$ cat config.mk
export PLATFORM = ihp-sg13g2
export DESIGN_NAME = rx_chan_sched_flat
export DESIGN_NICKNAME = d
export VERILOG_FILES = /design/src/rtl/rx_sched_pkg.sv /design/src/rtl/rx_chan_sched_if.sv /design/src/rtl/rx_chan_sched_rr_pick.sv /design/src/rtl/rx_chan_sched.sv /design/src/flat_wrapper.sv
export SDC_FILE = /design/constraint.sdc
export NUM_CORES = 1
export LEC_CHECK = 0
export ABC_AREA = 1
export BUFFER_PORTS_ARGS = -buffer_cell sg13g2_buf_2
export CORE_ASPECT_RATIO = 1.1
export CORE_MARGIN = 24
export CORE_UTILIZATION = 30
export CTS_CLUSTER_SIZE = 6
export DETAILED_ROUTE_END_ITERATION = 10
export GPL_TIMING_DRIVEN = 0
export PLACE_DENSITY = 0.52
export SYNTH_ARGS = -nofsm -noshare
export SYNTH_HDL_FRONTEND = slang
export SYNTH_SLANG_ARGS = --single-unit
export TNS_END_PERCENT = 50
$ cat constraint.sdc
create_clock -name clk -period 2.2 [get_ports clk]
set_input_delay 0.22 -clock clk [delete_from_list [all_inputs] [get_ports clk]]
set_output_delay 0.22 -clock clk [all_outputs]
set_load 0.01 [all_outputs]
$ cat src/rtl/rx_sched_pkg.sv
// Shared types and defaults for the receive-channel scheduler.
// Holds the FSM encoding, default timing constants and a constant-foldable clog2.
package rx_sched_pkg;

  typedef enum logic [2:0] {
    StIdle,
    StSelect,
    StSettle,
    StListen,
    StDeliver
  } sched_st_e;

  localparam int unsigned SettleCycDef = 32;
  localparam int unsigned TmoCycDef    = 6240;
  localparam int unsigned ErrLimDef    = 3;

  // Smallest r such that 2**r >= v.
  function automatic int unsigned clog2(input int unsigned v);
    int unsigned r;
    r = 0;
    for (int unsigned i = 0; i < 32; i++) begin
      if ((32'd1 << i) < v) r = i + 1;
    end
    return r;
  endfunction

endpackage

$ cat src/rtl/rx_chan_sched_if.sv
// Link-side and consumer-side signals of the receive-channel scheduler.
// master is the environment (mux/decoder/consumer) view, slave is the scheduler view.
interface rx_chan_sched_if #(
  parameter int unsigned CH_NUM = 4,
  parameter int unsigned CH_W   = 2,
  parameter int unsigned DATA_W = 48
);
  logic [CH_NUM-1:0] chan_en;
  logic              frm_vld;
  logic              frm_crc_ok;
  logic [DATA_W-1:0] frm_data;
  logic [CH_W-1:0]   sel_ch;
  logic              dec_clr;
  logic              rd_vld;
  logic              rd_rdy;
  logic [CH_W-1:0]   rd_ch;
  logic [DATA_W-1:0] rd_data;
  logic [CH_NUM-1:0] ch_fault;
  logic [CH_NUM-1:0] ch_tmo;

  modport master (
    output chan_en, frm_vld, frm_crc_ok, frm_data, rd_rdy,
    input  sel_ch, dec_clr, rd_vld, rd_ch, rd_data, ch_fault, ch_tmo
  );

  modport slave (
    input  chan_en, frm_vld, frm_crc_ok, frm_data, rd_rdy,
    output sel_ch, dec_clr, rd_vld, rd_ch, rd_data, ch_fault, ch_tmo
  );
endinterface

$ cat src/rtl/rx_chan_sched_rr_pick.sv
// Combinational round-robin search: first set bit of mask strictly after ptr, wrapping.
module rr_pick #(
  parameter int unsigned CH_NUM = 4,
  parameter int unsigned CH_W   = 2
) (
  input  logic [CH_NUM-1:0] mask,
  input  logic [CH_W-1:0]   ptr,
  output logic [CH_W-1:0]   idx,
  output logic              any
);

  logic [CH_W-1:0] hi_idx, lo_idx;
  logic            hi_any, lo_any;

  // Descending scan so the lowest qualifying index is the one left standing.
  always_comb begin
    hi_idx = '0;
    lo_idx = '0;
    hi_any = 1'b0;
    lo_any = 1'b0;
    for (int i = CH_NUM - 1; i >= 0; i--) begin
      if (mask[i]) begin
        if (i > int'(ptr)) begin
          hi_idx = CH_W'(i);
          hi_any = 1'b1;
        end else begin
          lo_idx = CH_W'(i);
          lo_any = 1'b1;
        end
      end
    end
    idx = hi_any ? hi_idx : lo_idx;
    any = hi_any | lo_any;
  end

endmodule

$ cat src/rtl/rx_chan_sched.sv
// Time-shares one Manchester receive/CRC path across CH_NUM links: selects, settles,
// listens for one frame or timeout, delivers good payloads and tracks per-channel health.
module rx_chan_sched
  import rx_sched_pkg::*;
#(
  parameter int unsigned CH_NUM     = 4,
  parameter int unsigned CH_W       = 2,
  parameter int unsigned DATA_W     = 48,
  parameter int unsigned SETTLE_CYC = SettleCycDef,
  parameter int unsigned TMO_CYC    = TmoCycDef,
  parameter int unsigned ERR_LIM    = ErrLimDef
) (
  input logic             clk,
  input logic             reset,
  rx_chan_sched_if.slave  bus
);

  localparam int unsigned CntMax = (TMO_CYC > SETTLE_CYC) ? TMO_CYC : SETTLE_CYC;
  localparam int unsigned CntW   = clog2(CntMax + 1);
  localparam int unsigned ErrW   = clog2(ERR_LIM + 1);

  sched_st_e         state_q, state_d;
  logic [CH_W-1:0]   ptr_q, ptr_d;
  logic [CH_W-1:0]   sel_q, sel_d;
  logic [CntW-1:0]   cnt_q, cnt_d;
  logic [CH_W-1:0]   rd_ch_q, rd_ch_d;
  logic [DATA_W-1:0] rd_data_q, rd_data_d;
  logic [ErrW-1:0]   err_q [CH_NUM];
  logic [ErrW-1:0]   err_d [CH_NUM];
  logic [CH_NUM-1:0] fault_q, fault_d;
  logic [CH_NUM-1:0] tmo_q, tmo_d;
  logic [CH_NUM-1:0] good_mask;
  logic [CH_W-1:0]   pick_idx;
  logic              pick_any;

  rr_pick #(
    .CH_NUM (CH_NUM),
    .CH_W   (CH_W)
  ) u_rr_pick (
    .mask (bus.chan_en),
    .ptr  (ptr_q),
    .idx  (pick_idx),
    .any  (pick_any)
  );

  always_comb begin
    state_d   = state_q;
    ptr_d     = ptr_q;
    sel_d     = sel_q;
    cnt_d     = cnt_q;
    rd_ch_d   = rd_ch_q;
    rd_data_d = rd_data_q;
    err_d     = err_q;
    tmo_d     = '0;
    good_mask = '0;

    unique case (state_q)
      StIdle: begin
        if (|bus.chan_en) state_d = StSelect;
      end
      StSelect: begin
        if (pick_any) begin
          sel_d   = pick_idx;
          ptr_d   = pick_idx;
          cnt_d   = '0;
          state_d = StSettle;
        end else begin
          state_d = StIdle;
        end
      end
      StSettle: begin
        if (!bus.chan_en[sel_q]) begin
          state_d = StSelect;
        end else if (cnt_q == CntW'(SETTLE_CYC - 1)) begin
          cnt_d   = '0;
          state_d = StListen;
        end else begin
          cnt_d = cnt_q + 1'b1;
        end
      end
      StListen: begin
        // A frame beats a coincident timeout; a disabled channel is dropped silently.
        if (!bus.chan_en[sel_q]) begin
          state_d = StSelect;
        end else if (bus.frm_vld && bus.frm_crc_ok) begin
          rd_ch_d          = sel_q;
          rd_data_d        = bus.frm_data;
          err_d[sel_q]     = '0;
          good_mask[sel_q] = 1'b1;
          state_d          = StDeliver;
        end else if (bus.frm_vld || cnt_q == CntW'(TMO_CYC - 1)) begin
          if (!bus.frm_vld) tmo_d[sel_q] = 1'b1;
          if (err_q[sel_q] != ErrW'(ERR_LIM)) err_d[sel_q] = err_q[sel_q] + 1'b1;
          state_d = StSelect;
        end else begin
          cnt_d = cnt_q + 1'b1;
        end
      end
      StDeliver: begin
        if (bus.rd_rdy) state_d = StSelect;
      end
      default: state_d = StIdle;
    endcase

    fault_d = fault_q;
    for (int i = 0; i < CH_NUM; i++) begin
      if (good_mask[i]) fault_d[i] = 1'b0;
      else if (err_q[i] == ErrW'(ERR_LIM)) fault_d[i] = 1'b1;
    end
  end

  always_ff @(posedge clk or posedge reset) begin
    if (reset) begin
      state_q   <= StIdle;
      ptr_q     <= CH_W'(CH_NUM - 1);
      sel_q     <= '0;
      cnt_q     <= '0;
      rd_ch_q   <= '0;
      rd_data_q <= '0;
      err_q     <= '{default: '0};
      fault_q   <= '0;
      tmo_q     <= '0;
    end else begin
      state_q   <= state_d;
      ptr_q     <= ptr_d;
      sel_q     <= sel_d;
      cnt_q     <= cnt_d;
      rd_ch_q   <= rd_ch_d;
      rd_data_q <= rd_data_d;
      err_q     <= err_d;
      fault_q   <= fault_d;
      tmo_q     <= tmo_d;
    end
  end

  assign bus.sel_ch   = sel_q;
  assign bus.dec_clr  = (state_q != StListen);
  assign bus.rd_vld   = (state_q == StDeliver);
  assign bus.rd_ch    = rd_ch_q;
  assign bus.rd_data  = rd_data_q;
  assign bus.ch_fault = fault_q;
  assign bus.ch_tmo   = tmo_q;

endmodule

$ cat src/flat_wrapper.sv
// flat-port wrapper written by rule: the top's interface ports become plain ports
module rx_chan_sched_flat import rx_sched_pkg::*;
#(
  parameter int unsigned CH_NUM     = 4,
  parameter int unsigned CH_W       = 2,
  parameter int unsigned DATA_W     = 48,
  parameter int unsigned SETTLE_CYC = SettleCycDef,
  parameter int unsigned TMO_CYC    = TmoCycDef,
  parameter int unsigned ERR_LIM    = ErrLimDef
)
  (clk, reset, bus_chan_en, bus_frm_vld, bus_frm_crc_ok, bus_frm_data, bus_rd_rdy, bus_sel_ch, bus_dec_clr, bus_rd_vld, bus_rd_ch, bus_rd_data, bus_ch_fault, bus_ch_tmo);
  rx_chan_sched_if #(.CH_NUM(CH_NUM), .CH_W(CH_W), .DATA_W(DATA_W)) bus_i ();
  input logic clk;
  input logic reset;
  input wire logic [$bits(bus_i.chan_en)-1:0] bus_chan_en;
  input wire logic [$bits(bus_i.frm_vld)-1:0] bus_frm_vld;
  input wire logic [$bits(bus_i.frm_crc_ok)-1:0] bus_frm_crc_ok;
  input wire logic [$bits(bus_i.frm_data)-1:0] bus_frm_data;
  input wire logic [$bits(bus_i.rd_rdy)-1:0] bus_rd_rdy;
  output wire logic [$bits(bus_i.sel_ch)-1:0] bus_sel_ch;
  output wire logic [$bits(bus_i.dec_clr)-1:0] bus_dec_clr;
  output wire logic [$bits(bus_i.rd_vld)-1:0] bus_rd_vld;
  output wire logic [$bits(bus_i.rd_ch)-1:0] bus_rd_ch;
  output wire logic [$bits(bus_i.rd_data)-1:0] bus_rd_data;
  output wire logic [$bits(bus_i.ch_fault)-1:0] bus_ch_fault;
  output wire logic [$bits(bus_i.ch_tmo)-1:0] bus_ch_tmo;
  assign bus_i.chan_en = bus_chan_en;
  assign bus_i.frm_vld = bus_frm_vld;
  assign bus_i.frm_crc_ok = bus_frm_crc_ok;
  assign bus_i.frm_data = bus_frm_data;
  assign bus_i.rd_rdy = bus_rd_rdy;
  assign bus_sel_ch = bus_i.sel_ch;
  assign bus_dec_clr = bus_i.dec_clr;
  assign bus_rd_vld = bus_i.rd_vld;
  assign bus_rd_ch = bus_i.rd_ch;
  assign bus_rd_data = bus_i.rd_data;
  assign bus_ch_fault = bus_i.ch_fault;
  assign bus_ch_tmo = bus_i.ch_tmo;
  rx_chan_sched #(.CH_NUM(CH_NUM), .CH_W(CH_W), .DATA_W(DATA_W), .SETTLE_CYC(SETTLE_CYC), .TMO_CYC(TMO_CYC), .ERR_LIM(ERR_LIM)) u_core (.clk(clk), .reset(reset), .bus(bus_i));
endmodule
==> flow_summary_export.csv, run 1 <==
group,metric,value,unit
drt,firstDrtPassIters,4,
power,power_leakage,906,nW
cells_and_area,layout.nets,561,
die,design.die.area,0.0401,sq mm
drt,vias,2893,
logic_synthesis,yosysSeqAreaShare,60.6,%
sta,timing.fmax,644,MHz
critical_path,setup.worst_path.start_class,"flop",
placement,port_buffers,118,
power,worst_ir_drop_vdd,0.0101,V
run,maxCapViolations,0,
power,power_density,692,mW/mm^2
logic_synthesis,register_bit_total_from_synthesis,86,
grt,antenna_violations_before_repair,0,
grt,grt_max_degree,17,
sta,max_fanout_violation_count,1,
sta,max_slew_margin,89.2,%
drt,dr_wl_metal4,143,um
critical_path,rrSetupSlack,0.65,ns
logic_synthesis,ys.flop_type,"sg13g2_dfrbpq_1",
drt,drc_errors,0,
logic_synthesis,avgSynthCellArea,20.1,sq um
die,i_o_pins,119,
cells_and_area,fin_area,0.00898,sq mm
critical_path,critical_path.max_fanout,8,
sta,hold_violations,0,
clock_tree,post_cts_resize_count,0,
worst_hold_path,worst_hold_path_type,"input pin to flop",
sta,finalClockSkew,0.0157,ns
run_status,outcome,"complete, but fails checks",
grt,global_route.usage.total,5.00,%
sta,rsz0062_at_grt,"no",
logic_synthesis,synthesis.area,0.00695,sq mm
logic_synthesis,post_synth_top_cells,"sg13g2_dfrbpq_1 (86), sg13g2_mux2_1 (48), sg13g2_nand2_1 (32)",
die,number_of_well_taps,0,
critical_path,beginning_of_the_worst_register_to_register_path,"u_core.bus.sel_ch[1]",
logic_synthesis,syn-num-nets,403,
placement,gp_congestion,0.546,
clock_tree,htree_levels,4,
sta,setup_total_negative_slack,0,ns
drt,wl_metal3,7510,um
drt,drt_iter0_drc,161,
grt,grt_first_pass_wirelength,21900,um
clock_tree,tritoncts,"built",
clock_tree,cts_root_buf,"sg13g2_buf_8",
sta,fin_crit_sh,70.6,%
clock_tree,clk_latency,0.30,ns
cells_and_area,share_of_layout_cells_above_drive_strength_1,35.0,%
cells_and_area,area_growth_syn_to_layout,29.1,%
clock_tree,cts_made_buffers,17,
drt,route.detailed.wl_per_inst,29.1,um
drt,route.detailed.vias_per_inst,5.65,
clock_tree,postCtsSetupBuffers,0,
drt,drt.antenna.violating_nets,0,
sta,worstMarginPinSlew,0.271,ns
logic_synthesis,synth.yosys.warnings,1,
logic_synthesis,synth_top_area_share,60.6,%
critical_path,cp_data_arrival_time,1.72,ns
sta,finalWorstSetupSlack,0.647,ns
die,core.rowCount,41,
critical_path,critPathLaunch,"u_core.bus.sel_ch[1]",
clock_tree,clock_transition_at_path_regs,0.03,ns
die,start_util,31.0,%
logic_synthesis,yosys.cell_types.count,26,
critical_path,path_class,"flop to flop",
sta,min_period,1.55,ns
critical_path,setup.worst_path.end_class,"flop",
power,totalPowerFinal,6.22,mW
clock_tree,cts_sinks,86,
drt,drt-total-wl,14900,um
sta,report.final.setup_viol,0,
placement,placed_area,0.00818,sq mm
logic_synthesis,post-synth-top-count-cell,"sg13g2_dfrbpq_1",
die,core_box_area,0.0225,sq mm
clock_tree,clockBufferDepth,2,
logic_synthesis,post_synth_main_area_contributors,"sg13g2_dfrbpq_1 (61%), sg13g2_mux2_1 (13%), sg13g2_nand2_1 (3.3%), sg13g2_a21oi_1 (3.1%), sg13g2_nor2_1 (2.9%)",
logic_synthesis,synthesized_instance_count,346,
logic_synthesis,yosys.area.top_type,"sg13g2_dfrbpq_1",
sta,timing_max_transition_violations_final,0,
grt,first_global_vias,3139,
cells_and_area,antenna_cells,0,
die,die_width,193,um
cells_and_area,fillerInstances,1386,
clock_tree,cts-hold-fix-buffers,0,
die,die_h,208,um
grt,gr-total-overflow,0,
drt,detail_route.wirelength.metal2,7230,um
worst_hold_path,min-delay-start,"bus_frm_data[11]",
run_status,violations_in_the_final_reports,"fanout limit",
placement,dp_worst_setup_slack,0.603,ns
critical_path,required_time_of_the_worst_setup_path,2.37,ns
placement,place_hpwl,11900,um
[path summary, 6_finish.rpt]
check	end	cells after the start
worst min register to register	u_core.bus.ch_fault[2]	2
worst max-delay path	u_core.bus.rd_data[5]	12
min in group asynchronous	u_core.err_q[1]	3
worst min-delay path	u_core.bus.rd_data[11]	2
max in group asynchronous	u_core.bus.rd_data[34]	6
worst max register to register	u_core.bus.rd_data[5]	12
[sequential cells by signal (all words and copies together), names as in the netlist]
signal,count
u_core.bus.ch_fault,4
u_core.ptr_q,2
u_core.bus.rd_data,48
u_core.bus.sel_ch,2
u_core.cnt_q,13
u_core.bus.ch_tmo,4
u_core.err_q,8
u_core.bus.rd_ch,2
u_core.state_q,3
[layout make-up]
cell class | instances | area, sq um | area share (%)
Buffer | 7 | 140 | 1.56
Clock buffer | 17 | 749 | 8.34
Clock inverter | 10 | 54.4 | 0.606
Inverter | 39 | 236 | 2.63
Multi-Input combinational cell | 214 | 2370 | 26.3
Sequential cell | 86 | 4210 | 46.9
Timing Repair Buffer | 139 | 1220 | 13.6
[metrics by stage]
stage | util (%) | std cells | hold WS, ns
after global routing | 40.0 | 512 | 0.0599
after CTS | 40.0 | 512 | 0.0927
final | 40.0 | 512 | 0.109
after global placement | 35.7 | 464 | 0.273
after detailed placement | 36.4 | 485 | 0.278
after floorplan | - | 346 | 0.275
[placed cells by master, fill, tap and decap left out, types with 8 or more instances in the layout]
master             n
sg13g2_nand2_1    32
sg13g2_dfrbpq_1   86
sg13g2_nor2_1     28
sg13g2_o21ai_1    18
sg13g2_buf_1      22
sg13g2_buf_2     118
sg13g2_mux2_1     48
sg13g2_a21oi_1    24
sg13g2_nand3_1     8
sg13g2_buf_16     16
sg13g2_nor3_1      9
sg13g2_nand2_2    17
sg13g2_inv_1      40
[critical path, stage by stage (launching register included)]
cell,delay [ns]
sg13g2_dfrbpq_1,0.28
sg13g2_inv_2,0.07
sg13g2_nand2_2,0.06
sg13g2_nor2b_2,0.04
sg13g2_nor2_1,0.07
sg13g2_nand2_2,0.10
sg13g2_inv_1,0.07
sg13g2_nor2b_1,0.05
sg13g2_nand2_1,0.04
sg13g2_buf_4,0.15
sg13g2_buf_8,0.10
sg13g2_buf_1,0.21
sg13g2_mux2_1,0.21
[power by group]
| group | total, mW | internal, mW | switching (mW) |
|---|---|---|---|
| clock | 1.61 | 1.10 | 0.509 |
| sequential | 3.19 | 2.96 | 0.228 |
| combinational | 1.41 | 0.679 | 0.734 |
| total | 6.22 | 4.75 | 1.47 |
[logic make-up (layout without fill, tap and decap cells)]
logic type	count (synthesis)	in the layout	synth area share, %
AO/OA/AOI/OAI	48	48	6.49
flip-flops	86	86	60.6
buffers and inverters	46	212	5.40
multiplexers	48	48	12.5
AND/OR/NAND/NOR	118	118	15.0
[routing by layer]
| metal | global-route usage, % | part of all wire, % | vias to the layer above |
|---|---|---|---|
| Metal1 | - | - | 1547 |
| Metal2 | 11.6 | 49 | 1319 |
| Metal3 | 8.66 | 50 | 27 |
| Metal4 | 0 | 0.96 | 0 |
| Metal5 | 0 | 0 | - |
(Power assumes the default switching activity.)
==> run 2: changes to the inputs <==
==> constraint.sdc (replaced) <==
create_clock -name clk -period 1.54 [get_ports clk]
set_input_delay 0.154 -clock clk [delete_from_list [all_inputs] [get_ports clk]]
set_output_delay 0.154 -clock clk [all_outputs]
set_load 0.01 [all_outputs]
==> run 2 against run 1 <==
Net effect: the run still ends with fanout limit unresolved; cell count unchanged; cell area increased by 0.22%; sequential power increased by 43%; clock power increased by 42%; combinational power increased by 43%; critical endpoint is now u_core.bus.rd_data[21].
==> flow_summary_export.csv, run 2 (synthesis gave the netlist of run 1 again) <==
group,metric,value,unit
die,i_o_pins,119,
drt,route.detailed.vias_per_inst,5.56,
cells_and_area,fillerInstances,1378,
die,die_h,208,um
cells_and_area,area_growth_syn_to_layout,29.4,%
placement,gp_congestion,0.553,
clock_tree,clockBufferDepth,2,
critical_path,timing.rr.end,"u_core.bus.rd_data[21]",
grt,gr-total-overflow,0,
sta,timing_max_transition_violations_final,0,
clock_tree,tritoncts,"built",
critical_path,setup.worst_path.end_class,"flop",
clock_tree,clock_transition_at_path_regs,0.03,ns
power,worst_ir_drop_vdd,0.00578,V
cells_and_area,largest_reg_flops,48,
grt,antenna_violations_before_repair,0,
worst_hold_path,whs_endpoint,"u_core.bus.rd_data[34]",
sta,max_slew_margin,89.3,%
critical_path,rrSetupSlack,0.15,ns
cells_and_area,layout.nets,561,
critical_path,cp_top_family,"buffers and inverters",
critical_path,critical_path.max_fanout,8,
clock_tree,cts_made_buffers,17,
run_status,violations_in_the_final_reports,"fanout limit",
critical_path,worst-r2r-cell-count,12,
power,power_leakage,905,nW
die,number_of_well_taps,0,
die,core.rowCount,41,
die,core_box_area,0.0225,sq mm
drt,vias,2848,
placement,port_buffers,118,
drt,drt.antenna.violating_nets,0,
sta,setup_total_negative_slack,0,ns
critical_path,cp_data_arrival_time,1.56,ns
critical_path,required_time_of_the_worst_setup_path,1.71,ns
sta,finalClockSkew,0.0143,ns
sta,max_fanout_violation_count,1,
critical_path,cp_cell_sequence,"inv_2 -> nand2_2 -> nor2b_2 -> nor2_1 -> nand2_2 -> inv_1 -> nor2b_1 -> nand2_1 -> buf_4 -> buf_8 -> buf_2 -> mux2_1",
clock_tree,cts_sinks,86,
drt,firstDrtPassIters,4,
sta,final.hold.worst_slack,0.0498,ns
cells_and_area,share_of_layout_cells_above_drive_strength_1,36.5,%
sta,min_period,1.39,ns
grt,grt_first_pass_wirelength,21700,um
clock_tree,postCtsSetupBuffers,0,
die,die_width,193,um
critical_path,setup.worst_path.start_class,"flop",
clock_tree,cts_root_buf,"sg13g2_buf_8",
grt,global_route.usage.total,4.97,%
clock_tree,clk_latency,0.30,ns
critical_path,worst_path_most_repeated_cell,"sg13g2_nand2_2",
drt,drt_iter0_drc,85,
power,power_density,985,mW/mm^2
worst_hold_path,timing.hold.worst_path_depth,2,
clock_tree,cts-hold-fix-buffers,0,
run,maxCapViolations,0,
sta,report.final.setup_viol,0,
drt,drt-total-wl,15000,um
cells_and_area,antenna_cells,0,
critical_path,path_class,"flop to flop",
worst_hold_path,min-delay-start,"bus_frm_data[34]",
die,start_util,31.0,%
clock_tree,htree_levels,4,
critical_path,beginning_of_the_worst_register_to_register_path,"u_core.bus.sel_ch[1]",
die,design.die.area,0.0401,sq mm
sta,rsz0062_at_grt,"no",
sta,worstMarginPinSlew,0.269,ns
run_status,outcome,"complete, but fails checks",
sta,hold_violations,0,
grt,first_global_vias,3025,
cells_and_area,layout_commonest_cell,"sg13g2_buf_2",
critical_path,crit_path_top_delay_cell,"sg13g2_dfrbpq_2",
drt,drc_errors,0,
placement,place_hpwl,12200,um
critical_path,critical_path.n_buffers_inverters,5,
worst_hold_path,worst_hold_path_type,"input pin to flop",
grt,grt_max_degree,17,
sta,timing.fmax,721,MHz
critical_path,crit_path_max_incr_delay,0.24,ns
cells_and_area,most-common-layout-cells,"sg13g2_buf_2 (122), sg13g2_dfrbpq_1 (84), sg13g2_mux2_1 (48)",
sta,fin_crit_sh,90.1,%
drt,route.detailed.wl_per_inst,29.3,um
==> run 2: changes by cell type in the layout (fill, tap and decap cells not counted) <==
cell,change
sg13g2_buf_1,-5
sg13g2_inv_2,+1
sg13g2_dfrbpq_1,-2
sg13g2_buf_4,+1
sg13g2_inv_1,-1
sg13g2_dfrbpq_2,+2
sg13g2_buf_2,+4
==> run 2: per-layer routing <==
metal / vias to the layer above / global-route usage (%) / wire (um)
Metal1: 1544 / - / -
Metal2: 1275 / 11.6 / 7410
Metal3: 26 / 8.60 / 7390
Metal4: 3 / 0 / 191
Metal5: - / 0 / 4
==> run 2: final cells by class <==
| class | instances | area, sq um | area share [%] |
|---|---|---|---|
| Buffer | 7 | 140 | 1.55 |
| Multi-Input combinational cell | 214 | 2370 | 26.3 |
| Inverter | 39 | 238 | 2.64 |
| Timing Repair Buffer | 139 | 1240 | 13.7 |
| Clock inverter | 10 | 54.4 | 0.605 |
| Clock buffer | 17 | 749 | 8.32 |
| Sequential cell | 86 | 4220 | 46.8 |
==> run 2: repair_timing <==
action	4_1_cts	5_1_grt
gates resized for setup	5	3
pin swaps	0	0
setup endpoints to repair	36	37
==> run 2: per-stage QoR <==
| step | area, sq um | worst slack, ns | total power, mW | utilization, % | cells |
|---|---|---|---|---|---|
| 2_1_floorplan | 6960 | 0.379 | 5.68 | - | 346 |
| 3_3_place_gp | 8030 | 0.00887 | 6.61 | 35.7 | 464 |
| 3_5_place_dp | 8180 | -0.0684 | 6.65 | 36.4 | 485 |
| 4_1_cts | 8990 | 0.0250 | 8.99 | 40.0 | 512 |
| 5_1_grt | 9000 | 0.0275 | 9.31 | 40.1 | 512 |
| 6_report | 9000 | 0.153 | 8.87 | 40.1 | 512 |
==> run 2: worst max-delay path by stage <==
stage / start / to / cells after the start
floorplan: u_core.bus.sel_ch[1] / u_core.bus.rd_data[10] / 11
global placement: reset / u_core.cnt_q[10] / 2
detailed placement: u_core.bus.sel_ch[1] / u_core.bus.rd_data[43] / 12
CTS: u_core.bus.sel_ch[1] / u_core.bus.rd_data[40] / 12
global route: u_core.bus.sel_ch[1] / u_core.bus.rd_data[12] / 12
finish: u_core.bus.sel_ch[1] / u_core.bus.rd_data[21] / 12
==> run 2: power by group <==
part	switching, mW	internal (mW)	total (mW)
Clock	0.708	1.57	2.28
Sequential	0.327	4.24	4.57
Combinational	1.05	0.973	2.02
Total	2.08	6.79	8.87
==> run 3: changes to the inputs <==
--- a/config.mk
+++ b/config.mk
@@ -14,6 +14,7 @@
 export DETAILED_ROUTE_END_ITERATION = 10
 export GPL_TIMING_DRIVEN = 0
 export PLACE_DENSITY = 0.52
+export SETUP_SLACK_MARGIN = 0.4
 export SYNTH_ARGS = -nofsm -noshare
 export SYNTH_HDL_FRONTEND = slang
 export SYNTH_SLANG_ARGS = --single-unit
==> run 3 against run 2 <==
Net effect: the run still ends with fanout limit unresolved; cell area increased by 8.1%; first-iteration DRC count increased by 9.4%; clock skew about the same; flip-flop and latch count is the same; maximum frequency is 11% higher; total power rose by 4.5%; worst hold slack worse by 0.0012 ns; register-to-register slack improved by 0.14 ns; core utilization up 3.2 points; setup slack better by 0.14 ns; clock power is essentially flat; critical endpoint is now u_core.cnt_q[5]; largest power group unchanged; highest routed layer unchanged.
==> flow_summary_export.csv, run 3 (synthesis gave the netlist of run 1 again) <==
group,metric,value,unit
run_status,outcome,"complete, but fails checks",
run_status,violations_in_the_final_reports,"fanout limit",
sta,rsz0062_at_grt,"yes",
cells_and_area,area_growth_syn_to_layout,39.9,%
power,totalPowerFinal,9.27,mW
cells_and_area,share_of_layout_cells_above_drive_strength_1,41.2,%
placement,gp_congestion,0.553,
sta,timing.fmax,802,MHz
die,i_o_pins,119,
power,power_leakage,874,nW
clock_tree,cts_sinks,86,
sta,max_slew_margin,90.3,%
clock_tree,clockBufferDepth,2,
cells_and_area,stdcell_count,551,
die,start_util,31.0,%
power,power_density,953,mW/mm^2
drt,route.detailed.vias_per_inst,5.49,
sta,fin_crit_sh,81.0,%
die,core.rowCount,41,
worst_hold_path,worst_hold_path_type,"input pin to flop",
critical_path,rrSetupSlack,0.29,ns
grt,antenna_violations_before_repair,0,
cells_and_area,fin_area,0.00973,sq mm
worst_hold_path,timing.hold.worst_path_depth,2,
grt,global_route.usage.total,5.04,%
cells_and_area,layout_commonest_cell,"sg13g2_buf_2",
drt,route.detailed.wl_per_inst,28.6,um
sta,timing_max_transition_violations_final,0,
critical_path,beginning_of_the_worst_register_to_register_path,"u_core.bus.sel_ch[1]",
sta,min_period,1.25,ns
clock_tree,clk_latency,0.30,ns
drt,firstDrtPassIters,4,
power,worst_ir_drop_vdd,0.00851,V
sta,setup_total_negative_slack,0,ns
drt,drt_iter0_drc,93,
clock_tree,clock_transition_at_path_regs,0.03,ns
clock_tree,tritoncts,"built",
cells_and_area,largest_reg_flops,48,
drt,drt.antenna.violating_nets,0,
die,number_of_well_taps,0,
drt,drc_errors,0,
critical_path,setup.worst_path.end_class,"flop",
sta,worstMarginPinSlew,0.244,ns
critical_path,setup.worst_path.start_class,"flop",
cells_and_area,total_area_of_multi_input_combinational_cells,0.00247,sq mm
run,maxCapViolations,0,
die,die_width,193,um
worst_hold_path,min-delay-start,"bus_frm_data[34]",
placement,placed_area,0.00818,sq mm
sta,hold_violations,0,
sta,report.final.setup_viol,0,
sta,finalClockSkew,0.0147,ns
critical_path,critical_path.max_fanout,6,
die,design.die.area,0.0401,sq mm
worst_hold_path,whs_endpoint,"u_core.bus.rd_data[34]",
critical_path,timing.rr.end,"u_core.cnt_q[5]",
drt,vias,3027,
die,die_h,208,um
die,core_box_area,0.0225,sq mm
cells_and_area,seqCellArea,0.00422,sq mm
drt,drt-total-wl,15700,um
clock_tree,cts_made_buffers,17,
clock_tree,cts_root_buf,"sg13g2_buf_8",
sta,finalWorstSetupSlack,0.292,ns
grt,first_global_vias,3063,
grt,grt_max_degree,17,
sta,max_fanout_violation_count,1,
critical_path,required_time_of_the_worst_setup_path,1.71,ns
critical_path,path_class,"flop to flop",
cells_and_area,most-common-layout-cells,"sg13g2_buf_2 (122), sg13g2_dfrbpq_1 (81), sg13g2_buf_1 (49)",
grt,grt_first_pass_wirelength,22000,um
placement,dp.cells,485,
critical_path,worst-r2r-cell-count,14,
critical_path,cp_data_arrival_time,1.42,ns
placement,port_buffers,118,
cells_and_area,fillerInstances,1333,
placement,place_hpwl,12200,um
grt,gr-total-overflow,0,
cells_and_area,antenna_cells,0,
placement,dp_worst_setup_slack,-0.0684,ns
cells_and_area,layout.nets,600,
clock_tree,htree_levels,4,
[run 3: changes by cell type in the layout (fill, tap and decap cells not counted), moves of 4 or more]
cell | previous run | this run
sg13g2_buf_1 | 17 | 49
sg13g2_nor2_1 | 28 | 18
sg13g2_nor2_2 | 6 | 16
sg13g2_buf_16 | 16 | 24
sg13g2_inv_1 | 39 | 33
sg13g2_nand2_1 | 32 | 27
sg13g2_nand2_2 | 17 | 22
sg13g2_nor3_1 | 9 | 5
sg13g2_nor3_2 | 1 | 5
[run 3: per-stage QoR]
step / util (%) / hold slack [ns]
2_1_floorplan: - / 0.275
3_3_place_gp: 35.7 / 0.276
4_1_cts: 40.9 / 0.0286
5_1_grt: 43.3 / 0.00253
6_report: 43.3 / 0.0487
3_5_place_dp: 36.4 / 0.279
[run 3: worst max-delay path, stage by stage, from the launching register on]
cell and delay (ns):
sg13g2_dfrbpq_2 0.23, sg13g2_inv_2 0.05, sg13g2_nand2_2 0.04, sg13g2_nor2b_2 0.04, sg13g2_nor2_2 0.06, sg13g2_nand2_2 0.07
sg13g2_buf_1 0.07, sg13g2_buf_1 0.06, sg13g2_buf_1 0.06, sg13g2_buf_1 0.06, sg13g2_buf_2 0.07, sg13g2_nand4_1 0.04
sg13g2_nand3_1 0.14, sg13g2_nand2_1 0.08, sg13g2_a21oi_2 0.06
[run 3: routing by layer]
metal	GRT usage [%]	vias up	share of wire [%]	wire length, um
Metal4	0	2	0.97	152
Metal3	8.67	47	48	7600
Metal2	11.8	1356	51	7980
Metal5	0	-	0.025	4
Metal1	-	1622	-	-
[run 3: worst max path at each step]
stage,from,to,slack [ns],cells after the start
CTS,u_core.bus.sel_ch[0],u_core.state_q[2],0.29,13
finish,u_core.bus.sel_ch[1],u_core.cnt_q[5],0.29,14
floorplan,u_core.bus.sel_ch[1],u_core.bus.rd_data[10],0.38,11
detailed placement,u_core.bus.sel_ch[1],u_core.bus.rd_data[43],-0.07,12
global route,u_core.bus.sel_ch[1],u_core.cnt_q[5],0.20,14
global placement,reset,u_core.cnt_q[10],0.009,2
[run 3: repair_timing]
action,CTS,global route
resized for setup,24,45
hold buffers,0,0
setup buffers,13,26
pin swaps,5,23
endpoints found under the setup margin,76,80
[run 3: power breakdown]
group / switching (mW) / internal (mW)
Combinational: 1.20 / 1.21
Clock: 0.711 / 1.57
Sequential: 0.328 / 4.25
[run 3: layout make-up]
| class | instances | area share (%) |
|---|---|---|
| Sequential cell | 86 | 43.4 |
| Multi-Input combinational cell | 214 | 25.4 |
| Timing Repair Buffer | 178 | 17.7 |
| Clock buffer | 17 | 7.70 |
| Inverter | 39 | 2.82 |
| Buffer | 7 | 2.42 |
| Clock inverter | 10 | 0.559 |
